[config.mk]
export PLATFORM = ihp-sg13g2
export DESIGN_NAME = mem_port_arbiter_flat
export DESIGN_NICKNAME = d
export VERILOG_FILES = /design/src/rtl/mem_port_arbiter_if.sv /design/src/rtl/mem_port_arbiter.sv /design/src/flat_wrapper.sv
export SDC_FILE = /design/constraint.sdc
export NUM_CORES = 1
export LEC_CHECK = 0
export ABC_AREA = 1
export CORE_UTILIZATION = 55
export DETAILED_ROUTE_END_ITERATION = 10
export DONT_BUFFER_PORTS = 1
export HOLD_SLACK_MARGIN = 0.06
export PLACE_DENSITY = 0.72
export REMOVE_ABC_BUFFERS = 1
export SKIP_CTS_REPAIR_TIMING = 1
export SYNTH_ARGS = -nofsm -noshare
export SYNTH_HDL_FRONTEND = slang
export SYNTH_SLANG_ARGS = --single-unit
[constraint.sdc]
create_clock -name clk -period 2.7 [get_ports clk]
set_input_delay 0.54 -clock clk [delete_from_list [all_inputs] [get_ports clk]]
set_output_delay 0.54 -clock clk [all_outputs]
set_load 0.01 [all_outputs]
[src/rtl/mem_port_arbiter_if.sv]
// mem_port_arbiter_if: single-ported memory bus shared by the fetch and data ports
//   master : req, we, addr (word), wdata, be driven; ready, valid, rdata received
//   slave  : the memory side of the same bus
interface mem_port_arbiter_if;
    logic        req;
    logic        we;
    logic [31:0] addr;
    logic [31:0] wdata;
    logic [3:0]  be;
    logic        ready;
    logic        valid;
    logic [31:0] rdata;
    modport master (output req, we, addr, wdata, be, input ready, valid, rdata);
    modport slave  (input req, we, addr, wdata, be, output ready, valid, rdata);
endinterface

[src/rtl/mem_port_arbiter.sv]
// mem_port_arbiter: round-robin sharing of one memory port between fetch and data requesters
//   clk, rst_n                  : clock, asynchronous active-low reset
//   im_req/im_addr/im_flush     : fetch request, byte address, cancel pulse
//   im_valid/im_data            : fetch response pulse and instruction word
//   dm_req/dm_we/dm_addr/...    : data load/store request (wdata, be)
//   dm_valid/dm_rdata           : data response pulse and load data (0 after store)
//   mem                         : memory bus master (one outstanding request)
module mem_port_arbiter #(
    parameter int ADDR_SHIFT = 2
) (
    input  logic        clk,
    input  logic        rst_n,
    input  logic        im_req,
    input  logic [31:0] im_addr,
    input  logic        im_flush,
    output logic        im_valid,
    output logic [31:0] im_data,
    input  logic        dm_req,
    input  logic        dm_we,
    input  logic [31:0] dm_addr,
    input  logic [31:0] dm_wdata,
    input  logic [3:0]  dm_be,
    output logic        dm_valid,
    output logic [31:0] dm_rdata,
    mem_port_arbiter_if.master mem
);
    typedef enum logic [1:0] {IDLE, ISSUE, WAIT, RESP} state_t;
    state_t      state, state_nx;
    logic        owner_d, last_d, last_d_nx, drop, drop_nx;
    logic        lat_we;
    logic [31:0] lat_addr, lat_wdata;
    logic [3:0]  lat_be;
    logic        fetch_ok, grant_any, grant_d, cancel_i, deliver;
    // a flush in IDLE keeps the fetch out of arbitration for that cycle
    assign fetch_ok  = im_req & ~im_flush;
    assign grant_any = dm_req | fetch_ok;
    // on a conflict the side that did not win last time gets the port
    assign grant_d   = dm_req & (~fetch_ok | ~last_d);
    assign cancel_i  = ~owner_d & im_flush;
    assign deliver   = (state == WAIT) & mem.valid & ~drop & ~cancel_i;
    always_comb begin
        state_nx  = state;
        drop_nx   = drop;
        last_d_nx = last_d;
        case (state)
            IDLE:  state_nx = grant_any ? ISSUE : IDLE;
            ISSUE: begin
                if (mem.ready) begin
                    state_nx  = WAIT;
                    last_d_nx = owner_d;
                    drop_nx   = cancel_i;
                end else if (cancel_i) begin
                    state_nx = IDLE;
                end
            end
            WAIT: begin
                drop_nx = drop | cancel_i;
                if (mem.valid) begin
                    state_nx = (drop | cancel_i) ? IDLE : RESP;
                    drop_nx  = 1'b0;
                end
            end
            RESP:  state_nx = IDLE;
            default: state_nx = IDLE;
        endcase
    end
    always_ff @(posedge clk or negedge rst_n) begin
        if (!rst_n) begin
            state  <= IDLE;
            drop   <= 1'b0;
            last_d <= 1'b0;
        end else begin
            state  <= state_nx;
            drop   <= drop_nx;
            last_d <= last_d_nx;
        end
    end
    always_ff @(posedge clk or negedge rst_n) begin
        if (!rst_n) begin
            owner_d   <= 1'b0;
            lat_we    <= 1'b0;
            lat_addr  <= '0;
            lat_wdata <= '0;
            lat_be    <= '0;
            im_data   <= '0;
            dm_rdata  <= '0;
        end else begin
            if (state == IDLE && grant_any) begin
                owner_d   <= grant_d;
                lat_we    <= grant_d & dm_we;
                lat_addr  <= grant_d ? dm_addr : im_addr;
                lat_wdata <= grant_d ? dm_wdata : '0;
                lat_be    <= (grant_d & dm_we) ? dm_be : 4'hF;
            end
            if (deliver && owner_d)
                dm_rdata <= lat_we ? '0 : mem.rdata;
            if (deliver && !owner_d)
                im_data <= mem.rdata;
        end
    end
    assign mem.req   = (state == ISSUE);
    assign mem.we    = lat_we;
    assign mem.addr  = lat_addr >> ADDR_SHIFT;
    assign mem.wdata = lat_wdata;
    assign mem.be    = lat_be;
    // a flush landing on the response cycle still suppresses the fetch pulse
    assign im_valid  = (state == RESP) & ~owner_d & ~im_flush;
    assign dm_valid  = (state == RESP) & owner_d;
endmodule

[src/flat_wrapper.sv]
// flat-port wrapper written by rule: the top's interface ports become plain ports
module mem_port_arbiter_flat 
#(
    parameter int ADDR_SHIFT = 2
)
  (clk, rst_n, im_req, im_addr, im_flush, im_valid, im_data, dm_req, dm_we, dm_addr, dm_wdata, dm_be, dm_valid, dm_rdata, mem_req, mem_we, mem_addr, mem_wdata, mem_be, mem_ready, mem_valid, mem_rdata);
  mem_port_arbiter_if mem_i ();
  input  logic clk;
  input  logic rst_n;
  input  logic im_req;
  input  logic [31:0] im_addr;
  input  logic im_flush;
  output logic im_valid;
  output logic [31:0] im_data;
  input  logic dm_req;
  input  logic dm_we;
  input  logic [31:0] dm_addr;
  input  logic [31:0] dm_wdata;
  input  logic [3:0] dm_be;
  output logic dm_valid;
  output logic [31:0] dm_rdata;
  output wire logic [$bits(mem_i.req)-1:0] mem_req;
  output wire logic [$bits(mem_i.we)-1:0] mem_we;
  output wire logic [$bits(mem_i.addr)-1:0] mem_addr;
  output wire logic [$bits(mem_i.wdata)-1:0] mem_wdata;
  output wire logic [$bits(mem_i.be)-1:0] mem_be;
  input wire logic [$bits(mem_i.ready)-1:0] mem_ready;
  input wire logic [$bits(mem_i.valid)-1:0] mem_valid;
  input wire logic [$bits(mem_i.rdata)-1:0] mem_rdata;
  assign mem_req = mem_i.req;
  assign mem_we = mem_i.we;
  assign mem_addr = mem_i.addr;
  assign mem_wdata = mem_i.wdata;
  assign mem_be = mem_i.be;
  assign mem_i.ready = mem_ready;
  assign mem_i.valid = mem_valid;
  assign mem_i.rdata = mem_rdata;
  mem_port_arbiter #(.ADDR_SHIFT(ADDR_SHIFT)) u_core (.clk(clk), .rst_n(rst_n), .im_req(im_req), .im_addr(im_addr), .im_flush(im_flush), .im_valid(im_valid), .im_data(im_data), .dm_req(dm_req), .dm_we(dm_we), .dm_addr(dm_addr), .dm_wdata(dm_wdata), .dm_be(dm_be), .dm_valid(dm_valid), .dm_rdata(dm_rdata), .mem(mem_i));
endmodule
# Word-level counts from Yosys, hierarchy flattened

Cells that the tools add are included.

Output and inout port bits: 136
Register bits after elaboration: 138

Equality and inequality tests: 6
Muxes and demuxes: 13
Reduce and logical (&&, ||, !) cells: 9
Bitwise logic cells: 19

Operators with widths:

| kind                                                            | count |
|---|---|
| 32-bit two-way mux                                              | 3 |
| 1-bit bitwise AND                                               | 10 |
| 2-bit two-way mux                                               | 4 |
| 2-bit case mux with 4 select lines                              | 1 |
| 1-bit NOT                                                       | 6 |
| 2-bit AND reduction                                             | 3 |
| 2-bit == test, second input constant                            | 2 |
| 4-bit two-way mux                                               | 1 |
| 1-bit logical AND                                               | 3 |
| 1-bit two-way mux                                               | 3 |
| 3-bit by 1-bit != test with 1-bit output, second input constant | 1 |
| 1-bit OR                                                        | 3 |
| 2-bit by 1-bit == test with 1-bit output, second input constant | 1 |
| 2-bit zero test                                                 | 1 |
| 2-bit by 1-bit != test with 1-bit output, second input constant | 1 |
| 2-bit != test, second input constant                            | 1 |
| 1-bit case mux with 2 select lines                              | 1 |
| 2-bit nonzero test                                              | 1 |
| 1-bit zero test                                                 | 1 |

# Depth between registers and ports, before layout

Gate-level depths: netlist (run 1).

Depth after elaboration: 7
Gate-level depth with buffers: 10

# Worst setup path after synthesis (run 1)

Ideal clock, no wire load.

Kind: input-to-output
Start: input port im_flush
End: output port im_valid
Slack: 1.408 ns
Arrival time: 0.752 ns
Stages on the path: 1
Buffers on the path: 0
Cells stage by stage: nor4_1

Word-level cells in the longest chain between the ends: 2

Ends and longest elaborated chain:

| item              | line                    | text |
|---|---|---|
| start, declared   | flat_wrapper.sv:12      | `input logic im_flush;` |
| 1-bit NOT         | mem_port_arbiter.sv:107 | `assign im_valid = (state == RESP) & ~owner_d & ~im_flush;` |
| 1-bit bitwise AND | mem_port_arbiter.sv:107 |  |
| end, declared     | flat_wrapper.sv:13      | `output logic im_valid;` |

No other way between the ends.

# Final worst setup path (run 1)

Start: register u_core.owner_d
End: output port dm_valid

Word-level cells in the longest chain between the ends: 1

Ends and longest elaborated chain:

| item                   | line                    | text |
|---|---|---|
| start, declared        | mem_port_arbiter.sv:29  | `logic owner_d, last_d, last_d_nx, drop, drop_nx;` |
| start signal, assigned | mem_port_arbiter.sv:89  | `owner_d <= grant_d;` |
| 1-bit bitwise AND      | mem_port_arbiter.sv:108 | `assign dm_valid = (state == RESP) & owner_d;` |
| end, declared          | flat_wrapper.sv:20      | `output logic dm_valid;` |

No other way between the ends.

==> results of run 1 <==
## cell usage after synthesis (all sizes together)
master	number
nand3	98
tielo	1
nand3b	30
mux2	1
dfrbpq	136
nand2	248
a21oi	3
nor2b	34
nor2	5
nand2b	31
o21ai	36
nor4	1
nor3	2
buf	54
inv	48
## cell families (layout without fill, tap and decap cells)
logic type	after synthesis	after routing	share of synthesized area [%]
buf+inv	102	170	8.276
flops	136	136	56.59
compound gates	39	39	3.005
other cells	1	2	0.06164
mux	1	1	0.1541
simple gates	449	449	31.92
## where the power goes
part	internal, mW	switching [mW]	total [mW]
Sequential	4.07	0.697	4.76
Combinational	0.420	0.662	1.08
Clock	1.76	0.733	2.49
Total	6.25	2.09	8.34
## worst register-to-register path, delay by kind of cell (launching register included)
family / cells / stage delay, ns
buffers and inverters: 4 / 0.58
DFF: 1 / 0.28
and+or+nand+nor: 5 / 0.55
## routing by layer
metal   share of wire, %  vias up  routed length (um)
Metal5                 0        -                   0
Metal4               1.1        0                 278
Metal3                48       81               12090
Metal2                51     2257               12840
Metal1                 -     2547                   -
## metrics by stage
stage / util, % / area [um2]
4_1_cts: 62.54 / 13110
5_1_grt: 62.54 / 13110
3_3_place_gp: 55.16 / 11560
6_report: 62.54 / 13110
2_1_floorplan: - / 11080
3_5_place_dp: 55.16 / 11560
## worst max path at each step
stage	from	end	depth (start not counted)
3_5_place_dp	im_flush	u_core.mem.be[3]	11
2_1_floorplan	im_flush	u_core.mem.wdata[0]	5
5_1_grt	u_core.owner_d	dm_valid	3
4_1_cts	u_core.owner_d	dm_valid	3
6_report	u_core.owner_d	dm_valid	3
3_3_place_gp	im_flush	u_core.mem.be[2]	11
## state kept, by name (all words and copies together), names as in the netlist
signal / cells
u_core.last_d: 1
u_core.lat_addr: 30
u_core.mem.be: 4
u_core.im_data: 32
u_core.drop: 1
u_core.mem.wdata: 32
u_core.dm_rdata: 32
u_core.mem.we: 1
u_core.owner_d: 1
u_core.state: 2
## final cells by class
cell class,count,area (um2)
fillers,1053,7851
flip-flops and latches,136,6662
multi-input cells,489,4130
clock buffers,49,1504
repair buffers,65,477.2
inverters,48,277.6
clock inverters,8,43.55
tie cells,2,14.52
==> flow_metrics.py, run 1 <==
metrics = {
    "route": {
        "ant_nets": 0,
        "drt_wl_total_um": 25200,
        "vias": 4885,
        "drc_errors": 0,
        "viasPerCell": 6.129,
        "drt-pass1-iter-count": 4,
        "first_iter_violations": 255,
        "wl_per_cell_um": 31.62,
    },
    "floorplan": {
        "die_y_um": 181.3,
        "taps": 0,
        "coreArea_um2": 20960,
        "io-pin-count": 276,
        "die_x_um": 181.3,
        "start_util_pct": 56.17,
        "rows": 38,
        "die-area_um2": 32870,
    },
    "run_status": {
        "violations": "fanout limit",
        "outcome": "finished with violations",
    },
    "layout": {
        "mostFrequentLayoutCell": "nand2_1",
        "layout_common_cells": "244 x nand2_1, 136 x dfrbpq_1, 98 x nand3_1, 62 x buf_1, 53 x inv_1",
        "num_antenna_cells": 0,
        "finalNonFillerCells": 797,
        "fin_nets": 931,
        "area_growth_syn_to_layout_pct": 11.34,
        "layout-drive-gt1-share_pct": 7.905,
    },
    "critical_path": {
        "crit_buf_inv": 2,
        "end_kind": "primary output",
        "critPathArrivalTime_ns": 1.05,
        "cp.required_ns": 2.16,
        "cp-start-kind": "flip-flop",
        "critPathMaxFanout": 6,
        "reg2regPathDepth": 9,
        "rr_endpoint": "u_core.im_data[18]",
        "critical_path_class": "flip-flop to primary output",
        "slowest_delay_ns": 0.28,
        "critical_path.slowest_cell": "dfrbpq_1",
        "critical_path.top_delay_family": "flip-flops",
        "r2r_start": "u_core.owner_d",
        "r2r_slack_ns": 1.18,
        "crit_chain": "inv_8, buf_1, nor3_1",
    },
    "synthesis": {
        "syn_area_um2": 11770,
        "syn_inst": 728,
        "syn_area_per_cell_um2": 16.17,
        "synth_top_area_share_pct": 56.59,
        "yosys-top-cells-area": "dfrbpq_1 57%, nand2_1 15%, nand3_1 7.6%, nand3b_1 3.2%, buf_8 2.8%",
        "yosysTopAreaCell": "dfrbpq_1",
        "synth.distinct_cells": 24,
        "ys_seq_area_share_pct": 56.59,
        "yosysWarningCount": 1,
        "synth-seq-cells": 136,
    },
    "global_routing": {
        "busiest_layer": "Metal2",
        "grt_use_metal3_pct": 17.06,
        "grt_pass1_vias": 4985,
        "grt_max_degree": 137,
        "use_metal4_pct": 0,
        "grt_pass1_wl_um": 37960,
        "gr-usage-all-layers_pct": 10.15,
        "gr-total-overflow": 0,
        "grtUsagemetal2_pct": 24.31,
        "antenna_found_initial": 0,
    },
    "job": {
        "cap_violations": 0,
    },
    "cts": {
        "cts_tree": "done",
        "cts_max_path_buffers": 3,
        "clk_pin_slew_ns": 0.02,
        "cts-root-buf": "buf_8",
        "clk_latency_ns": 0.36,
        "h-tree-depth": 5,
        "cts_buffers": 49,
        "clock_sinks": 136,
    },
    "timing": {
        "slew_viol_final": 0,
        "setup_tns_ns": 0,
        "timing.slew.headroom_pct": 82.67,
        "skew_ns": 0.008500,
        "fin_hold_ws_ns": 0.2854,
        "min_period_ns": 1.591,
        "hold_viol_final": 0,
        "final-setup-viol-count": 0,
        "fin_crit_sh_pct": 58.91,
        "drv_fanout": 1,
        "timing.fmax_ghz": 0.6287,
        "setup_slack_ns": 1.109,
        "rsz0062_at_grt": "false",
        "tightest_slew_ns": 0.4346,
    },
    "placement": {
        "port_buffers": 0,
        "placed_cells": 740,
        "dp_hpwl_um": 19480,
        "dpl_worst_slack_ns": 0.9147,
        "place_congestion": 0.6261,
    },
    "worst_hold_path": {
        "min_path_type": "input pin to asynchronous set/reset pin",
    },
    "power": {
        "leakage_nw": 576.5,
        "ir_drop_uv": 9429,
        "power_mw": 8.338,
        "powerDensity_nw_per_um2": 636.1,
    },
}
(Power assumes the default switching activity.)
==> inputs of run 2 (changes only) <==
Settings changed: PLACE_DENSITY 0.72 to 0.75.
Clock period 2.7 ns to 1.4 ns, I/O delays scaled along.
==> flow_metrics.py, run 2 (synthesized netlist as in run 1, its figures left out) <==
metrics = {
    "route": {
        "wl_per_cell_um": 33.48,
        "viasPerCell": 6.303,
        "drt-pass1-iter-count": 5,
        "vias": 5534,
        "first_iter_violations": 431,
        "drt_wl_total_um": 29390,
        "drc_errors": 0,
        "ant_nets": 0,
    },
    "critical_path": {
        "crit_chain": "buf_1, nor4_1",
        "critPathArrivalTime_ns": 1.03,
        "r2r_slack_ns": 0.10,
        "reg2regPathDepth": 8,
        "slowest_delay_ns": 0.29,
        "rr_endpoint": "u_core.im_data[24]",
        "r2r_start": "u_core.state[1]",
        "critPathMaxFanout": 7,
        "critical_path.slowest_cell": "nor4_1",
        "cp-start-kind": "flip-flop",
        "cp.required_ns": 1.12,
        "critical_path_class": "flip-flop to primary output",
        "end_kind": "primary output",
    },
    "placement": {
        "dpl_worst_slack_ns": 0.1670,
        "dp_hpwl_um": 20270,
        "placed_cells": 755,
        "placed_area_um2": 11740,
        "port_buffers": 0,
        "place_congestion": 0.6223,
    },
    "run_status": {
        "violations": "fanout limit",
        "outcome": "finished with violations",
    },
    "power": {
        "pwr-share-seq_pct": 56.2,
        "power.share.combinational_pct": 14.5,
        "p_sw_share_pct": 25.70,
        "internal-power_mw": 12.20,
        "power_switching_mw": 4.220,
        "powerDensity_nw_per_um2": 1143,
        "p_clk_share_pct": 29.3,
        "power_mw": 16.42,
        "ir_drop_uv": 11980,
        "leakage_nw": 540.8,
    },
    "layout": {
        "area_growth_syn_to_layout_pct": 21.99,
        "finalNonFillerCells": 878,
        "layout_common_cells": "244 x nand2_1, 136 x dfrbpq_1, 98 x nand3_1, 66 x dlygate4sd3_1, 65 x buf_1",
        "layout-drive-gt1-share_pct": 8.542,
        "num_antenna_cells": 0,
        "mostFrequentLayoutCell": "nand2_1",
        "fin_nets": 1012,
        "design_area_um2": 14360,
    },
    "global_routing": {
        "grt_max_degree": 137,
        "grt_pass1_vias": 5115,
        "gr-total-overflow": 0,
        "grt_pass1_wl_um": 39020,
        "gr-usage-all-layers_pct": 10.60,
        "antenna_found_initial": 0,
    },
    "timing": {
        "fin_crit_sh_pct": 93.91,
        "drv_fanout": 2,
        "hold_viol_final": 0,
        "timing.slew.headroom_pct": 87.32,
        "slew_viol_final": 0,
        "rsz0062_at_grt": "false",
        "setup_slack_ns": 0.08525,
        "timing.fmax_ghz": 0.7606,
        "setup_tns_ns": 0,
        "skew_ns": 0.01377,
        "min_period_ns": 1.315,
        "tightest_slew_ns": 0.3179,
        "final-setup-viol-count": 0,
    },
    "cts": {
        "cts_tree": "done",
        "cts_max_path_buffers": 3,
        "cts-root-buf": "buf_8",
        "h-tree-depth": 5,
        "clk_pin_slew_ns": 0.03,
        "clk_latency_ns": 0.38,
        "cts_buffers": 49,
        "clock_sinks": 136,
    },
    "floorplan": {
        "die_y_um": 181.3,
        "coreArea_um2": 20960,
        "die_x_um": 181.3,
        "start_util_pct": 56.17,
        "die-area_um2": 32870,
        "io-pin-count": 276,
        "rows": 38,
        "taps": 0,
    },
    "worst_hold_path": {
        "min_path_type": "input pin to asynchronous set/reset pin",
    },
    "job": {
        "cap_violations": 0,
    },
}
==> run 2: changes by cell type in the layout (fill, tap and decap cells not counted), sizes merged <==
cell         previous run  this run
buf                   114       129
dlygate4sd3             0        66
==> run 2: how the worst max path moves through the flow <==
| stage | start | to | slack [ns] | depth (start not counted) |
|---|---|---|---|---|
| 4_1_cts | u_core.owner_d | im_valid | 0.05 | 2 |
| 5_1_grt | u_core.state[1] | u_core.im_data[24] | 0.004 | 8 |
| 3_5_place_dp | u_core.state[1] | u_core.im_data[24] | 0.17 | 8 |
| 3_3_place_gp | im_flush | u_core.lat_addr[13] | 0.23 | 8 |
| 6_report | u_core.owner_d | im_valid | 0.09 | 2 |
| 2_1_floorplan | u_core.owner_d | u_core.dm_rdata[0] | -0.70 | 6 |
==> run 2: critical path, delay by kind of cell (launching register included) <==
kind | cells | cell delay, ns
simple gates | 1 | 0.29
flops | 1 | 0.21
buf+inv | 1 | 0.16
==> run 2: power groups by stage <==
stage	Sequential (mW)	Combinational, mW	Clock, mW
floorplan	8.81	1.42	0
detailed placement	9.25	2.20	0
global route	9.39	2.69	5.04
finish	9.22	2.39	4.81
CTS	9.25	2.20	4.83
global placement	9.25	2.04	0
==> run 2: area by class of cell <==
cell class              count  area [um2]
flip-flops and latches    136        6662
fillers                   893        6597
multi-input cells         489        4130
repair buffers            146        1731
clock buffers              49        1504
inverters                  48       277.6
clock inverters             8       43.55
tie cells                   2       14.52
==> run 2: routing by layer <==
layer   part of all wire [%]  up-vias  wire length [um]  GRT usage [%]
Metal4                   3.5        6              1024        0.05467
Metal2                    51     2630             14880          25.49
Metal3                    46      188             13440          17.70
Metal1                     -     2710                 -              -
Metal5                  0.18        -                53              0
==> run 2: per-stage QoR <==
stage / hold slack [ns] / utilization (%)
detailed placement: 0.2981 / 56.00
floorplan: 0.2682 / -
global placement: 0.2930 / 56.00
global route: 0.05743 / 68.52
finish: 0.04071 / 68.52
CTS: -0.005534 / 63.38
